### config.mk
export PLATFORM = ihp-sg13g2
export DESIGN_NAME = key_event_queue
export DESIGN_NICKNAME = d
export VERILOG_FILES = /design/src/rtl/key_event_queue_pkg.sv /design/src/rtl/key_event_queue_sync_fifo.sv /design/src/rtl/key_event_queue.sv
export SDC_FILE = /design/constraint.sdc
export NUM_CORES = 1
export LEC_CHECK = 0
export BUFFER_PORTS_ARGS = -buffer_cell sg13g2_buf_4
export CAP_MARGIN = 20
export CORE_MARGIN = 20
export CORE_UTILIZATION = 30
export CTS_BUF_LIST = sg13g2_buf_4
export CTS_CLUSTER_SIZE = 6
export DETAILED_ROUTE_END_ITERATION = 7
export PLACE_DENSITY_LB_ADDON = 0.1
export SLEW_MARGIN = 20
export SYNTH_ARGS = -nofsm -noshare
export SYNTH_HDL_FRONTEND = slang
export SYNTH_SLANG_ARGS = --single-unit
### constraint.sdc
create_clock -name sys_clk -period 4.2 [get_ports sys_clk]
set_input_delay 0.21 -clock sys_clk [delete_from_list [all_inputs] [get_ports sys_clk]]
set_output_delay 0.21 -clock sys_clk [all_outputs]
set_load 0.01 [all_outputs]
### src/rtl/key_event_queue_pkg.sv
// Shared definitions for the key event queue: repeat FSM encodings,
// default typematic timing and the repeat-counter width helper.
package key_event_queue_pkg;

    typedef enum logic [1:0] {
        KQ_IDLE   = 2'd0,
        KQ_DELAY  = 2'd1,
        KQ_REPEAT = 2'd2
    } kq_state_t;

    // 500 ms initial delay and 10 Hz repeat rate at 50 MHz
    localparam int unsigned KQ_DELAY_CYC_DFLT  = 25_000_000;
    localparam int unsigned KQ_PERIOD_CYC_DFLT = 5_000_000;

    function automatic int unsigned kq_cnt_w(input int unsigned a, input int unsigned b);
        int unsigned m;
        m = (a > b) ? a : b;
        return (m <= 1) ? 1 : $clog2(m);
    endfunction

endpackage

### src/rtl/key_event_queue_sync_fifo.sv
// Single-clock first-word-fall-through FIFO with an occupancy counter.
// A push into a full FIFO is accepted only when a pop frees a slot the same cycle.
module sync_fifo #(
    parameter int DATA_W = 8,
    parameter int DEPTH  = 16
) (
    input  logic                     clk,
    input  logic                     rst_n,
    input  logic                     push,
    input  logic [DATA_W-1:0]        push_data,
    input  logic                     pop,
    output logic                     rd_valid,
    output logic [DATA_W-1:0]        rd_data,
    output logic                     full,
    output logic [$clog2(DEPTH):0]   count
);

    localparam int AW = (DEPTH > 1) ? $clog2(DEPTH) : 1;
    localparam int CW = $clog2(DEPTH) + 1;

    logic [DATA_W-1:0] mem [DEPTH];
    logic [AW-1:0]     wr_ptr;
    logic [AW-1:0]     rd_ptr;
    logic              pop_en;
    logic              wr_en;

    assign rd_valid = (count != '0);
    assign full     = (count == CW'(DEPTH));
    assign pop_en   = pop && rd_valid;
    assign wr_en    = push && (!full || pop_en);
    // Storage is not reset, so the head is masked while the FIFO is empty.
    assign rd_data  = rd_valid ? mem[rd_ptr] : '0;

    always_ff @(posedge clk) begin
        if (wr_en) begin
            mem[wr_ptr] <= push_data;
        end
    end

    always_ff @(posedge clk or negedge rst_n) begin
        if (!rst_n) begin
            wr_ptr <= '0;
            rd_ptr <= '0;
            count  <= '0;
        end else begin
            if (wr_en) begin
                wr_ptr <= wr_ptr + 1'b1;
            end
            if (pop_en) begin
                rd_ptr <= rd_ptr + 1'b1;
            end
            case ({wr_en, pop_en})
                2'b10:   count <= count + 1'b1;
                2'b01:   count <= count - 1'b1;
                default: count <= count;
            endcase
        end
    end

endmodule

### src/rtl/key_event_queue.sv
// Key event buffer with typematic auto-repeat, delivering ASCII codes to the
// editor over valid/ready; holds the repeat FSM, push mux and overflow flag.
module key_event_queue
    import key_event_queue_pkg::*;
#(
    parameter int          DATA_W     = 8,
    parameter int          DEPTH      = 16,
    parameter int unsigned DELAY_CYC  = KQ_DELAY_CYC_DFLT,
    parameter int unsigned PERIOD_CYC = KQ_PERIOD_CYC_DFLT
) (
    input  logic                     sys_clk,
    input  logic                     rst_n,
    input  logic                     key_valid,
    input  logic [DATA_W-1:0]        key_data,
    input  logic                     key_held,
    input  logic                     repeat_en,
    output logic                     out_valid,
    output logic [DATA_W-1:0]        out_data,
    input  logic                     out_ready,
    output logic [$clog2(DEPTH):0]   count,
    output logic                     overflow,
    input  logic                     clr_overflow
);

    localparam int unsigned           CNT_W       = kq_cnt_w(DELAY_CYC, PERIOD_CYC);
    localparam logic [CNT_W-1:0]      DELAY_LAST  = CNT_W'(DELAY_CYC - 1);
    localparam logic [CNT_W-1:0]      PERIOD_LAST = CNT_W'(PERIOD_CYC - 1);

    kq_state_t         state, state_n;
    logic [CNT_W-1:0]  cnt, cnt_n;
    logic [DATA_W-1:0] last_key, last_key_n;
    logic              tick;
    logic              push_req;
    logic [DATA_W-1:0] push_data;
    logic              full;
    logic              drop;

    always_ff @(posedge sys_clk or negedge rst_n) begin
        if (!rst_n) begin
            state    <= KQ_IDLE;
            cnt      <= '0;
            last_key <= '0;
        end else begin
            state    <= state_n;
            cnt      <= cnt_n;
            last_key <= last_key_n;
        end
    end

    // A fresh key restarts the delay and pre-empts any repeat tick this cycle.
    always_comb begin
        state_n    = state;
        cnt_n      = cnt;
        last_key_n = last_key;
        tick       = 1'b0;
        if (key_valid) begin
            last_key_n = key_data;
            cnt_n      = '0;
            state_n    = KQ_DELAY;
        end else begin
            case (state)
                KQ_DELAY, KQ_REPEAT: begin
                    if (!key_held || !repeat_en) begin
                        state_n = KQ_IDLE;
                        cnt_n   = '0;
                    end else if (cnt == ((state == KQ_DELAY) ? DELAY_LAST : PERIOD_LAST)) begin
                        tick    = 1'b1;
                        cnt_n   = '0;
                        state_n = KQ_REPEAT;
                    end else begin
                        cnt_n = cnt + 1'b1;
                    end
                end
                default: begin
                    state_n = KQ_IDLE;
                end
            endcase
        end
    end

    assign push_req  = key_valid || tick;
    assign push_data = key_valid ? key_data : last_key;
    // Only a lost keystroke is reported; a lost repeat is harmless.
    assign drop      = key_valid && full && !(out_valid && out_ready);

    always_ff @(posedge sys_clk or negedge rst_n) begin
        if (!rst_n) begin
            overflow <= 1'b0;
        end else if (drop) begin
            overflow <= 1'b1;
        end else if (clr_overflow) begin
            overflow <= 1'b0;
        end
    end

    sync_fifo #(
        .DATA_W (DATA_W),
        .DEPTH  (DEPTH)
    ) u_fifo (
        .clk       (sys_clk),
        .rst_n     (rst_n),
        .push      (push_req),
        .push_data (push_data),
        .pop       (out_ready),
        .rd_valid  (out_valid),
        .rd_data   (out_data),
        .full      (full),
        .count     (count)
    );

endmodule

======== Word-level counts from Yosys, hierarchy flattened ========
Memory sizes are Yosys's and may differ from the RTL's.
Index checks and enable logic that the tools add are counted.
storage, ports and cells
  input bits .............................. 15
  RAM bits ................................ 128
  output and inout bits ................... 15
  logic and storage cells ................. 56
  register bits after elaboration ......... 49
  memories ................................ 1
memories
  memory      depth  width  read ports  clocked after Yosys merged registers in  wr ports  RTL line                         source
  u_fifo.mem  16     8      1           0                                        1         key_event_queue_sync_fifo.sv:21  logic [DATA_W-1:0] mem [DEPTH];
cells by class
  eq/ne operators ......................... 7
  mux-type cells .......................... 20
  add/subtract/negate cells ............... 5
  reductions and logical operators ........ 16
operator list
  kind                                               count
  two-way mux 25 bit                                 5
  adder 25 x 1 -> 25 bit (second input constant)     1
  == test 25 bit                                     1
  two-way mux 8 bit                                  2
  one-hot mux 5 bit (2 select lines)                 1
  adder 4 x 1 -> 4 bit (second input constant)       2
  two-way mux 1 bit                                  8
  two-way mux 2 bit                                  4
  nonzero test 2 bit                                 3
  adder 5 x 1 -> 5 bit (second input constant)       1
  == test 5 bit (second input constant)              1
  nonzero test 5 bit                                 1
  subtractor 5 x 1 -> 5 bit (second input constant)  1
  == test 2 x 1 -> 1 bit (second input constant)     2
  == test 2 bit (second input constant)              2
  logical AND 1 bit                                  4
  logical NOT 1 bit                                  4
  inequality test 4 bit (second input constant)      1
  logical OR 1 bit                                   3
  OR reduction 2 bit                                 1

======== Longest topological paths before layout ========
Gate-level depths: netlist of the first run.
  depth after elaboration ................. 11
  depth in mapped cells ................... 11
  depth with buffers taken out ............ 6

======== Hierarchy ========
From an unflattened synthesis of the first run, not the netlist that was laid out.
unflattened totals
  cell total of the unflattened synthesis .. 688
  area, all modules ....................... 15886.7 µm²
by module, submodules not included
  module           cells each  seq. area each (µm²)  instances  area an instance (µm²)
  sync_fifo        475         6907.4                1          12290.7
  key_event_queue  213         1763.6                1          3596.0

======== Worst setup path after synthesis of the first run ========
No wires, ideal clock.
  path kind ............................... input to register
  from .................................... input key_valid
  to ...................................... memory u_fifo.mem[0][0]
  cell stages on the path ................. 11
  slack ................................... 2.640 ns
  arrival time ............................ 1.437 ns
  cells stage by stage .................... buf_8 > nand3b_1 > buf_4 > nor2_2 > and4_1 > a21o_2 > buf_8 > buf_8 > and4_1 > buf_4 > mux2_1
between the ends
  longest elaborated chain between the ends .. 5
ends and longest elaborated chain
  item                                     RTL line                         source
  start, declared                          key_event_queue.sv:13            input logic key_valid,
  two-way mux 1 bit                        key_event_queue.sv:56            if (key_valid) begin
  logical OR 1 bit                         key_event_queue.sv:81            assign push_req = key_valid || tick;
  logical AND 1 bit                        key_event_queue_sync_fifo.sv:30  assign wr_en = push && (!full || pop_en);
  two-way mux 1 bit                        key_event_queue_sync_fifo.sv:35  if (wr_en) begin
  two-way mux 1 bit (implied by the code)  key_event_queue_sync_fifo.sv:36  mem[wr_ptr] <= push_data;
  end, declared                            key_event_queue_sync_fifo.sv:21
Parallel ways exist; a longest one is shown, timed or not.

======== Worst setup path after layout of the first run ========
  from .................................... register cnt[0]
  to ...................................... memory u_fifo.mem[8][6]
between the ends
  longest elaborated chain between the ends .. 9
ends and longest elaborated chain
  item                                     RTL line                         source
  start, declared                          key_event_queue.sv:30            logic [CNT_W-1:0] cnt, cnt_n;
  start signal, assigned                   key_event_queue.sv:45            cnt <= cnt_n;
  == test 25 bit                           key_event_queue.sv:66            end else if (cnt == ((state == KQ_DELAY) ? DELAY_LAST : PERIOD_LAST)) begin
  two-way mux 1 bit                        key_event_queue.sv:66
  two-way mux 1 bit                        key_event_queue.sv:63            if (!key_held || !repeat_en) begin
  two-way mux 1 bit                        key_event_queue.sv:61            case (state)
  two-way mux 1 bit                        key_event_queue.sv:56
  logical OR 1 bit                         key_event_queue.sv:81
  logical AND 1 bit                        key_event_queue_sync_fifo.sv:30
  two-way mux 1 bit                        key_event_queue_sync_fifo.sv:35
  two-way mux 1 bit (implied by the code)  key_event_queue_sync_fifo.sv:36
No other way between the ends.

==> results of run 1 <==
==> sequential cells by signal, indices dropped and copies added, names as in the netlist <==
register and cells:
cnt 25, last_key 8, overflow 1, state 2, u_fifo.count 5, u_fifo.mem 128, u_fifo.rd_ptr 4, u_fifo.wr_ptr 4
==> final cells by class <==
cell class	instances	area, um^2	area share [%]
tie	128	929.0	5.251
clock inverter	15	81.65	0.4615
multi-input combinational	408	6345	35.87
timing repair buffer	88	876.4	4.954
sequential	177	8671	49.02
clock buffer	49	711.2	4.021
inverter	14	76.20	0.4308
==> per-stage QoR <==
stage               power, uW  cells  area [um^2]  util, %
finish                   5920    879        17690    34.00
global route             6218    879        17690    34.00
CTS                      5986    876        17640    33.90
detailed placement       5103    812        16850    32.38
global placement         5087    812        16850    32.38
floorplan                4561    808        16790        -
==> Yosys cell counts, drive strengths merged, types with 13 or more instances <==
library cell  number  share of area, %
o21ai             19               1.1
mux4              40               9.6
buf               81               4.8
dfrbpq           177                55
inv               14              0.48
and2              14              0.80
nand2             27               1.2
nor2              15              0.73
mux2             139                16
nand4             17               1.2
nand2b            13              0.74
nand3             31               1.8
==> power breakdown <==
group          switching (uW)  total (uW)  internal (uW)
combinational             605        1640           1030
sequential                266        3410           3140
clock                     438         878            438
total                    1310        5920           4610
==> routing by layer <==
layer / share of wire (%) / track usage (%) / up-vias / routed length (um)
Metal1: - / - / 2887 / -
Metal2: 54 / 14.13 / 2556 / 16430
Metal3: 45 / 9.122 / 91 / 13690
Metal4: 1.8 / 0.04739 / 2 / 550
Metal5: 0.049 / 0 / - / 15
==> worst max-delay path by stage <==
stage,from,end,slack [ns],cells after the start
4_1_cts,u_fifo.rd_ptr[0],out_data[0],1.65,6
3_5_place_dp,key_valid,u_fifo.mem[8][6],1.59,7
3_3_place_gp,key_valid,u_fifo.mem[8][6],1.64,7
2_1_floorplan,key_valid,u_fifo.mem[0][0],2.64,11
6_report,cnt[0],u_fifo.mem[8][6],1.68,6
5_1_grt,cnt[0],u_fifo.mem[8][6],1.51,6
==> cell families (layout without fill, tap and decap cells) <==
kind of cell,after synthesis,in the layout,share of synthesized area [%]
other,1,128,0.04575
muxes,179,179,25.50
AOI/OAI and AO/OA,52,52,3.463
buffers and inverters,95,166,5.307
xor gates and xnor gates,10,10,0.9149
and+or+nand+nor,167,167,10.11
DFF,177,177,54.66
==> repair_timing <==
| action | CTS | global route |
|---|---|---|
| resized for setup | 0 | 0 |
| setup endpoints to repair | 0 | 0 |
| hold buffers | 0 | 3 |
| endpoints found under the hold margin | 0 | 6 |
==> impl.org, run 1 <==
** Clock network
- The root buffer cell chosen for the clock tree is sg13g2_buf_4.
- The longest clock path from root to sink contains 3 buffers.
- In this run, CTS created clock tree buffers numbering just under 50.
- Clock slew seen by the registers of the worst setup and hold paths :: about 0.050 ns
- Setup repair bufs after CTS :: 0
- The clock tree synthesis step divided the H-tree into 5 levels.
- Clk sink count :: 177
- For the worst-skew pair, the clock arrives at the later sink with an insertion delay of 0.40 ns.
- TritonCTS built the clock tree.

** Setup path
- STA puts the critical path data required time at 4.47 ns.
- The setup path with the least slack is of type reg -> reg.
- CP top delay family :: simple AND/OR/NAND/NOR gates
- Max stage delay on crit path :: 0.89 ns
- Category of the worst setup path capture point :: flip-flop
- In this run the worst path has a maximum fanout of 8.
- Setup slack on the worst reg-to-reg path comes out at 1.68 ns.
- Slowest cell on the critical path :: sg13g2_nand4_1
- Data arrival time at the worst-slack endpoint :: between 2 and 3 ns
- Worst path cell trace :: nand3_1 -> nor2_2 -> and4_1 -> a21o_2 -> nand4_1 -> mux2_1
- Worst reg2reg path startpoint :: cnt[0]
- FF-to-FF End :: u_fifo.mem[8][6]
- Worst reg-to-reg path cell count :: 6
- CP Launch Type :: flip-flop
- The critical path contains buffers and inverters numbering 0 combined.

** STA
- Setup Total Neg Slack :: 0 ns
- The number of slew-limit violations in the final report is 0.
- The final count of hold timing violations was 0.
- Setup repair after global routing left no endpoint under its margin.
- The number of max-fanout violations in the final report came to 1.
- Final worst path period share :: 59.98%
- At the pin with the least slew margin, the transition time is 1.097 ns.
- The worst pin sits at a relative slew slack of 56.26%.
- Final setup violation count :: 0
- Subtracting the final worst setup slack from the clock period gives ~2.5 ns.
- The worst path meets setup with 1.681 ns of slack.
- Layout Skew :: 0.01101 ns
- Achievable clock frequency :: approximately 0.4 GHz
- Hold slack :: 0.05351 ns

** Logic synthesis
- The netlist uses 34 different library cells.
- Flop and latch count out of synthesis :: around 180
- Area of the mapped netlist :: 15870 um^2
- Seq/Total Area, Yosys :: 54.66%
- Warning count from the yosys run :: 1
- Ys flop type :: sg13g2_dfrbpq_1
- The average instance in the mapped netlist occupies 23.30 um^2.
- Cells after Synth :: 681

** Die
- In this run the vertical extent of the chip is 270.0 um.
- Starting density of the core :: approximately 30%
- The die is 270.0 um wide.
- For this design the top-level I/O count stands at 30.
- Area of the die :: 72880 um^2
- The design received a total of 0 well taps at floorplan.
- Row count :: 60
- The core region is between 50000 and 60000 um^2.

** Cells and area
- Post-layout net count :: approximately 880
- The library cell used most frequently in the layout, excluding fill and tap cells, is sg13g2_dfrbpq_1.
- The repair_antennas step left the layout with diodes totalling 0.
- The post-route netlist has 9.329% of its cells at a drive strength greater than 1.
- Counting the fill cells in the layout gives about 3300.
- Top library cells by usage in the layout, fill and taps aside :: sg13g2_dfrbpq_1, sg13g2_mux2_1, sg13g2_tiehi
- Area added between synthesis and finish :: 11.51%

** Detailed routing
- Ratio of routed vias to standard cells :: 6.298
- After detailed routing, the number of remaining DRC violations is 0.
- Via count of the routed design :: 5536
- Number of search-and-repair iterations in the first detailed-routing pass :: 4
- Final routed wire length divided by cell count :: 34.91 um
- After the first detailed-routing iteration, the DRC count stood at 323.
- After detailed routing, the total wire length is 30.68 mm.
- The count of nets left with antenna violations once routing finished came out at 0.

** GRT
- The total overflow left after global routing is 0.
- Via count of the first global-routing pass :: 6032
- Largest net degree at the start of global routing :: 17
- The initial antenna violation count is 0.
- Overall fraction of global-route tracks in use :: about 5.7%
- Wire length of the first global-routing pass :: 46.38 mm

** Job
- Number of max-cap violations :: 0

** Placement
- The congestion estimate from routability-driven global placement came to around 0.47.
- Before CTS, the worst setup slack after placement is 1.590 ns.
- The HPWL after detailed placement is 21.97 mm.
- Port buffer count :: 29

** Min path
- The worst hold path was traced through 2 stages.
- The path class of the tightest hold or removal check is in -> reg.
- In this run the most critical hold path is launched from key_data[6].
- Endpoint of the worst hold path :: last_key[6]

** Run status
- The flow ran to the end, but the final reports show violations.
- Violations in the final reports :: max-fanout violations

** Power
- For this design the static power due to leakage is 2.234 uW.
- Peak supply drop :: between 0.002 and 0.003 V
- Power Density :: 334.7 nW/um^2
(Power assumes the default switching activity.)
==> run 2: changes to the inputs <==
==> constraint.sdc (replaced) <==
create_clock -name sys_clk -period 2.6 [get_ports sys_clk]
set_input_delay 0.13 -clock sys_clk [delete_from_list [all_inputs] [get_ports sys_clk]]
set_output_delay 0.13 -clock sys_clk [all_outputs]
set_load 0.01 [all_outputs]
==> run 2 against run 1 <==
  * Sequential share of layout area decreased by 0.24 points
  * Clock skew increased by 0.0017 ns
  * Routed wire length decreased by 1.5%
  * Register-to-register slack got worse by 1.2 ns
  * Via count decreased by 1.2%
  * The flow still finishes with violations (max-fanout violations)
  * Largest cell class unchanged
  * Final area increased by 0.48%
  * Clock-buffer cell count unchanged
  * First-iteration DRC count decreased by 28%
  * Critical path depth increased by 3
  * Critical path type is now in -> reg
==> impl.org, run 2 (synthesis results as in run 1) <==
** Cells and area
- The final core utilization came to 34.16% (was 34.00%).
- Top library cells by usage in the layout, fill and taps aside: sg13g2_dfrbpq_1, sg13g2_mux2_1, sg13g2_tiehi (unchanged).
- Number of flip-flops in the largest register :: 128 (unchanged)
- The largest register by flop count was u_fifo.mem (unchanged).
- The commonest non-fill, non-tap cell in the layout was sg13g2_dfrbpq_1 (unchanged).
- The area of all placed cells without fillers was 17780 um^2 (was 17690 um^2).
- Largest registers ranked by flip-flop count: u_fifo.mem: 128 flops, cnt: 25 flops, last_key: 8 flops (unchanged).
- The number of nets in the layout came to 890 (was 881).
- The fraction of final layout cells with drive strength greater than 1 came to 9.347% (was 9.329%).
- Antenna Cells :: 0 (unchanged)
- Area added between synthesis and finish :: 12.04% (was 11.51%)

** Clock network
- Clock slew seen by the registers of the worst setup and hold paths :: 0.04 ns (was 0.05 ns)
- Clk sink count :: 177 (unchanged)
- The total clock buffers created by CTS is 49 (unchanged).
- Total number of H-tree levels :: 5 (unchanged)
- Post-cts resize count :: 0 (unchanged)
- The root buffer cell is sg13g2_buf_4 (unchanged).
- Clk Latency, worst-skew pair :: 0.40 ns (about the same)
- Bufs on Longest Clock Path :: 3 (unchanged)
- Clock tree from TritonCTS :: built (unchanged)

** GRT
- The initial antenna violation count was 0 (unchanged).
- The remaining global-route overflow is 0 (unchanged).
- The global-route wire length before repair is 45.46 mm (was 46.38 mm).
- The maximum number of pins on one net before global-route repair came to 17 (unchanged).
- Via count of the first global-routing pass :: 5987 (was 6032)
- The overall track demand over capacity in global routing is 5.565% (was 5.695%).

** STA
- The count of endpoints failing setup in the final report was 0 (unchanged).
- RSZ-0062 raised after global routing :: false (unchanged)
- The transition time at the pin with the least slew margin was 0.4706 ns (was 1.097 ns).
- The number of max-fanout violations in the final report was 1 (unchanged).
- Number of max-slew violations in the final report :: 0 (unchanged)
- Worst slew margin relative to its limit :: 81.23% (was 56.26%)
- The final count of hold timing violations is 0 (unchanged).
- Final worst path period share :: ~80%
- Setup Total Neg Slack :: 0 ns (unchanged)
- Subtracting the final worst setup slack from the clock period gives 2.130 ns.
- Achievable clock frequency :: around 0.47 GHz
- Layout Skew :: 0.01273 ns (was 0.01101 ns)
- Setup ws final :: 0.4695 ns (was 1.681 ns)

** Detailed routing
- The number of remaining DRC errors came to 0 (unchanged).
- The via total after detailed routing came to 5472 (was 5536).
- The average routed wire per standard cell was 34.05 um (was 34.91 um).
- The routed wire length is 30.24 mm (was 30.68 mm).
- The via count normalized by instance count is 6.162 (was 6.298).
- The number of violations reported at the end of detailed-routing iteration 0 came to 231 (was 323).
- Number of search-and-repair iterations in the first detailed-routing pass :: 4 (unchanged)
- The number of antenna-violating nets in the routed design was 0 (unchanged).

** Min path
- Hold Crit Class :: in -> reg (unchanged)

** Die
- Number of tap cells inserted :: 0 (unchanged)
- The die boundary height came to 270.0 um (unchanged).
- The initial core utilization is 30.49% (unchanged).
- Die width :: 270.0 um (unchanged)
- Boundary Pins :: 30 (unchanged)
- Row count :: 60 (unchanged)
- Core region area :: 52040 um^2 (unchanged)
- Area of the die :: 72880 um^2 (unchanged)

** Placement
- The instance area after placement is 16900 um^2 (was 16850 um^2).
- Port buffer count :: 29 (unchanged)
- The routability congestion estimate came to 0.4679 (was 0.4686).
- Pre-CTS worst setup slack :: 0.4385 ns (was 1.590 ns)
- The placed wire-length estimate after detailed placement was 21.94 mm (was 21.97 mm).

** Setup path
- Worst reg2reg path startpoint :: cnt[0] (unchanged)
- Worst Setup Path Type :: in -> reg (was reg -> reg)
- The startpoint of the worst setup timing path is key_valid (was cnt[0]).
- The worst setup path endpoint was u_fifo.mem[11][4] (was u_fifo.mem[8][6]).
- Register-to-register path setup slack :: 0.50 ns (was 1.68 ns)
- The required time of the critical path is 2.87 ns (was 4.47 ns).
- The biggest fanout along the worst timing path was 8 (unchanged).
- The capture point of the worst reg-to-reg path was u_fifo.mem[11][4] (was u_fifo.mem[8][6]).
- The startpoint class of the critical path is an input port (was flip-flop).
- Category of the worst setup path capture point :: flip-flop (unchanged)
- Worst reg-to-reg path cell count :: 7 (was 6)
- The data arrival time of the critical path came to 2.40 ns (was 2.79 ns).

** Power
- The post-route total power is 9540 uW (was 5920 uW).
- Power Density :: 536.7 nW/um^2 (was 334.7 nW/um^2)
- The highest ir drop seen on vdd was 0.003065 V (was 0.002575 V).
- Leakage power :: 2.227 uW (was 2.234 uW)

** Run status
- Run status: complete, but fails checks (unchanged).
- Violations in the final reports: max-fanout violations (unchanged).

** Job
- The number of maximum-capacitance violations was 0 (unchanged).
[run 2: changes by cell type in the layout (fill, tap and decap cells not counted)]
cell and delta:
sg13g2_dlygate4sd3_1 +2, sg13g2_buf_2 +1, sg13g2_buf_1 +6
[run 2: metrics by stage]
step,hold slack [ns],std cells
after CTS,0.01211,887
after global routing,0.04755,888
after global placement,0.2921,819
after floorplan,0.2270,808
final,0.08078,888
after detailed placement,0.2928,819
[run 2: how the worst min path moves through the flow]
stage                           end  slack, ns        start  depth (start not counted)
global route        u_fifo.count[0]       0.05    out_ready                          4
global placement             cnt[3]       0.29       cnt[3]                          2
floorplan                    cnt[0]       0.23        rst_n                          0
CTS                     last_key[7]       0.01  key_data[7]                          2
detailed placement           cnt[2]       0.29       cnt[2]                          1
finish                  last_key[5]       0.08  key_data[5]                          2
[run 2: layout make-up]
cell class              count  area (um^2)
clock buffers              49        711.2
clock inverters            15        81.65
fillers                  3284        34260
inverters                  14        76.20
multi-input cells         408         6345
flip-flops and latches    177         8671
tie cells                 128        929.0
repair buffers             97        961.6
[run 2: metal layers]
layer,GRT usage (%),wire (um),vias to the layer above
Metal2,13.10,16020,2525
Metal4,0.005924,152,0
Metal5,0,0,-
Metal3,9.500,14060,38
Metal1,-,-,2909
[run 2: critical path, stage by stage]
cell	delay [ns]
sg13g2_dlygate4sd3_1	0.36
sg13g2_buf_4	0.12
sg13g2_nand3b_1	0.30
sg13g2_nor2_2	0.25
sg13g2_and4_1	0.24
sg13g2_a21o_2	0.17
sg13g2_buf_1	0.16
sg13g2_and4_1	0.43
sg13g2_mux2_1	0.24
[run 2: where the power goes]
| group | internal, uW | switching, uW | total (uW) |
|---|---|---|---|
| clock | 708 | 693 | 1400 |
| sequential | 5070 | 414 | 5490 |
| combinational | 1660 | 987 | 2650 |
[run 2: repair_timing]
item                                    in CTS  in global routing
endpoints found under the setup margin       0                  0
hold endpoints to repair                     6                  1
setup buffers                                0                  0
hold buffers                                 4                  1
==> run 3: changes to the inputs <==
--- a/config.mk
+++ b/config.mk
@@ -5,6 +5,7 @@
 export SDC_FILE = /design/constraint.sdc
 export NUM_CORES = 1
 export LEC_CHECK = 0
+export ABC_AREA = 1
 export BUFFER_PORTS_ARGS = -buffer_cell sg13g2_buf_4
 export CAP_MARGIN = 20
 export CORE_MARGIN = 20
==> constraint.sdc (replaced) <==
create_clock -name sys_clk -period 2.05 [get_ports sys_clk]
set_input_delay 0.1025 -clock sys_clk [delete_from_list [all_inputs] [get_ports sys_clk]]
set_output_delay 0.1025 -clock sys_clk [all_outputs]
set_load 0.01 [all_outputs]
==> run 3 against run 2 <==
  * Cell count is 42% higher
  * Worst hold slack worse by 0.035 ns
  * The run still ends with max-fanout violations unresolved
  * Sequential share of layout area is 0.98 points lower
  * Critical path depth stayed put
  * Clock skew is 0.0014 ns lower
  * Critical endpoint is now out_data[4]
  * Global-route usage is 0.59 points higher
  * Combinational power is 22% higher
  * Highest routed layer unchanged
==> impl.org, run 3 <==
** Run status
- Run status :: complete, but fails checks (unchanged)
- Violations in the final reports :: max-fanout violations (unchanged)

** Cells and area
- The area of the multi-input gates came to 5973 um^2 (was 6345 um^2).
- Number of flip-flops in the largest register :: 128 (unchanged)
- Commonest non-fill, non-tap cell in the layout :: sg13g2_nand2_1 (was sg13g2_dfrbpq_1)
- Largest registers ranked by flip-flop count :: u_fifo.mem: 128 flops, cnt: 25 flops, last_key: 8 flops (unchanged)
- Top library cells by usage in the layout, fill and taps aside :: sg13g2_nand2_1, sg13g2_dfrbpq_1, sg13g2_o21ai_1 (was sg13g2_dfrbpq_1, sg13g2_mux2_1, sg13g2_tiehi)
- The largest register by flop count is u_fifo.mem (unchanged).
- The area of all placed cells without fillers was 18140 um^2 (was 17780 um^2).
- The fraction of final layout cells with drive strength greater than 1 was 10.66% (was 9.347%).
- The number of nets in the layout was 1259 (was 890).
- The register cell area after layout is 8671 um^2 (unchanged).
- The area growth from synthesis to final layout came to 17.02% (was 12.04%).
- The antenna diode count is 0 (unchanged).
- Layout fillers :: 3356 (was 3284)

** Logic synthesis
- The share of the synthesized area in the top cell type was 55.94% (was 54.66%).
- Most instantiated cells after synthesis :: sg13g2_nand2_1, sg13g2_dfrbpq_1, sg13g2_o21ai_1, sg13g2_nand3_1, sg13g2_nand2b_1 (was sg13g2_dfrbpq_1, sg13g2_mux2_1, sg13g2_buf_1, sg13g2_mux4_1, sg13g2_nand3_1)
- Biggest area consumer among synthesized cells :: sg13g2_dfrbpq_1 (unchanged)
- The number of warnings issued by yosys came to 1 (unchanged).
- Cell with the most instances after synthesis :: sg13g2_nand2_1 (was sg13g2_dfrbpq_1)
- Seq/Total Area, Yosys :: 55.94% (was 54.66%)
- The cell count after synthesis is 980 (was 681).
- The most used flip-flop cell after synthesis is sg13g2_dfrbpq_1 (unchanged).
- Synthesized area divided by synthesized cell count :: 15.82 um^2 (was 23.30 um^2)
- The post-synthesis instance area is 15500 um^2 (was 15870 um^2).
- Unique masters post-synth :: 32 (was 34)
- The flip-flop and latch count after synthesis is 177 (unchanged).
- Ranking of synthesized cells by area: sg13g2_dfrbpq_1, sg13g2_nand2_1, sg13g2_o21ai_1 (was sg13g2_dfrbpq_1, sg13g2_mux2_1, sg13g2_mux4_1).

** STA
- The maximum clock skew at final layout came to 0.01130 ns (was 0.01273 ns).
- Final worst path period share :: 91.98%
- The transition time at the pin with the least slew margin was 0.5333 ns (was 0.4706 ns).
- Number of max-slew violations in the final report :: 0 (unchanged)
- The total negative setup slack was 0 ns (unchanged).
- Derived from the worst setup path, the maximum achievable clock frequency is between 0.5 and 0.6 GHz.
- Number of hold-slack violations in the final timing report :: 0 (unchanged)
- RSZ-0062 raised after global routing: false (unchanged).
- Number of max-fanout violations in the final report :: 1 (unchanged)
- Worst slew margin relative to its limit :: 78.73% (was 81.23%)
- Hold slack :: 0.04580 ns (was 0.08078 ns)
- Final setup violation count :: 0 (unchanged)
- The clock period could shrink to between 1.5 and 2 ns.

** Job
- Number of max-cap violations :: 0 (unchanged)

** Setup path
- CP Launch Type :: flip-flop (was input port)
- Required time reported for the critical path endpoint :: 1.95 ns (was 2.87 ns)
- Worst Path Max Fanout :: 8 (unchanged)
- Number of cells on the critical path :: 9 (unchanged)
- The slowest cell on the critical path was sg13g2_dfrbpq_1 (was sg13g2_and4_1).
- Worst Setup Path Type :: reg -> out (was in -> reg)
- CP top delay family :: buffers and inverters (was simple AND/OR/NAND/NOR gates)
- The highest cell delay on the worst timing path was 0.19 ns (was 0.43 ns).
- The kind of end point of the critical path is an output pin (was flip-flop).
- Worst path cell trace: inv_1 -> buf_4 -> buf_2 -> buf_1 -> nand3_1 -> nand3_1 -> nand3_1 -> a21oi_1 -> buf_4 (was dlygate4sd3_1 -> buf_4 -> nand3b_1 -> nor2_2 -> and4_1 -> a21o_2 -> buf_1 -> and4_1 -> mux2_1).
- Data arrival time at the worst-slack endpoint :: 1.78 ns (was 2.40 ns)
- Cell with the most instances on the worst path :: sg13g2_nand3_1 (was sg13g2_and4_1)
- The buffers plus inverters on the worst setup path came to 5 (was 3).
- The count of cells along the worst register-to-register path is 14 (was 7).

** GRT
- The remaining global-route overflow was 0 (unchanged).
- The global-route wire length before repair is 50.54 mm (was 45.46 mm).
- The initial antenna violation count was 0 (unchanged).
- Overall fraction of global-route tracks in use :: 6.152% (was 5.565%)
- Largest net degree at the start of global routing :: 17 (unchanged)
- Via count of the first global-routing pass :: 7323 (was 5987)

** Power
- Peak supply drop :: 0.008409 V (was 0.003065 V)
- The leakage power summed over all cells was 2.087 uW (was 2.227 uW).
- The power density relative to cell area came to 653.0 nW/um^2 (was 536.7 nW/um^2).

** Placement
- Final estimated routing congestion in global placement :: 0.4766 (was 0.4679)
- Port buffer count :: 29 (unchanged)
- The placed wire-length estimate after detailed placement was 25.22 mm (was 21.94 mm).
- The instance area after placement came to 17140 um^2 (was 16900 um^2).

** Die
- Die width :: 267.3 um (was 270.0 um)
- The number of cell rows was 59 (was 60).
- The initial core utilization was 30.62% (was 30.49%).
- Area of the die :: 71460 um^2 (was 72880 um^2)
- DIE HEIGHT :: 267.3 um (was 270.0 um)
- The placeable core area came to 50630 um^2 (was 52040 um^2).
- The tap cell count came to 0 (unchanged).
- Boundary Pins :: 30 (unchanged)

** Clock network
- The sink count of the clock tree came to 177 (unchanged).
- Clock tree from TritonCTS :: built (unchanged)
- The maximum level of the CTS H-tree was 5 (unchanged).
- Clock slew seen by the registers of the worst setup and hold paths :: 0.04 ns (about the same)
- The clock network latency to the later pin of the worst-skew pair was 0.40 ns (about the same).
- Bufs on Longest Clock Path :: 3 (unchanged)
- The total clock buffers created by CTS came to 49 (unchanged).
- Library cell used as clock root buffer :: sg13g2_buf_4 (unchanged)

** Detailed routing
- Via count of the routed design :: 7021 (was 5472)
- The number of antenna-violating nets in the routed design is 0 (unchanged).
- First-iteration detailed-routing DRC count :: 245 (was 231)
- Final routed wire length divided by cell count :: 26.10 um (was 34.05 um)
- The via count normalized by instance count is 5.586 (was 6.162).
- WL final :: 32.81 mm (was 30.24 mm)
- Count of unresolved DRC violations after routing :: 0 (unchanged)
- The length of the first detailed-routing pass in iterations came to 4 (unchanged).

** Min path
- Hold Crit Class :: in -> reg (unchanged)
- The worst hold path cell count came to 5 (was 2).
[run 3: layout make-up]
type	count	area share (%)
clock inverter	15	0.4501
timing repair buffer	142	7.742
clock buffer	49	3.921
sequential	177	47.80
tie	128	5.121
inverter	65	2.040
multi-input combinational	681	32.93
[run 3: logic make-up after synthesis]
family          after synthesis  synth area share (%)
compound gates              202                 12.15
buf+inv                     121                 5.513
simple gates                468                 25.33
xor+xnor                     11                 1.030
other cells                   1               0.04682
flops                       177                 55.94
[run 3: timing repair]
item / in CTS / in global routing
hold buffers: 8 / 0
endpoints found under the hold margin: 10 / 0
setup buffers: 0 / 4
gates resized for setup: 0 / 8
endpoints found under the setup margin: 0 / 16
[run 3: routing by layer]
metal   track usage [%]  up-vias  wire length [um]
Metal1                -     3809                 -
Metal2            14.65     3172             17380
Metal3            10.37       40             15200
Metal4                0        0               225
Metal5                0        -                 0
[run 3: worst register-to-register path: stages (launching register included)]
cell             delay [ns]
sg13g2_dfrbpq_1        0.23
sg13g2_nand2_1         0.12
sg13g2_nor3_1          0.13
sg13g2_a21oi_1         0.12
sg13g2_nor2_1          0.08
sg13g2_nand3_1         0.13
sg13g2_nand2_1         0.07
sg13g2_nand2_2         0.06
sg13g2_buf_8           0.09
sg13g2_inv_4           0.05
sg13g2_nand2_1         0.09
sg13g2_nor2_2          0.09
sg13g2_nand2_2         0.10
sg13g2_buf_1           0.16
sg13g2_o21ai_1         0.11
[run 3: metrics by stage]
stage | setup slack [ns] | power (uW) | std cells | util, %
after floorplan | 0.5758 | 8830 | 1107 | -
after global placement | 0.2243 | 10130 | 1181 | 33.86
after detailed placement | 0.2331 | 10150 | 1181 | 33.86
after CTS | 0.02439 | 11960 | 1253 | 35.68
after global routing | 0.008723 | 12620 | 1257 | 35.83
final | 0.1644 | 11850 | 1257 | 35.83
[run 3: path summary, 6_finish.rpt]
kind | to | slack, ns | startpoint
worst max-delay path | out_data[4] | 0.16 | u_fifo.rd_ptr[1]
worst min-delay path | last_key[3] | 0.05 | key_data[3]
worst max register to register | u_fifo.mem[7][5] | 0.29 | cnt[12]
worst min register to register | u_fifo.mem[5][0] | 0.29 | u_fifo.mem[5][0]
max in group asynchronous | cnt[23] | 1.19 | rst_n
min in group asynchronous | u_fifo.count[2] | 0.28 | rst_n
[run 3: power by group]
group	switching [uW]	total (uW)	internal, uW
clock network	880	1780	897
logic	1890	3220	1340
registers	448	6840	6390
total	3210	11800	8630
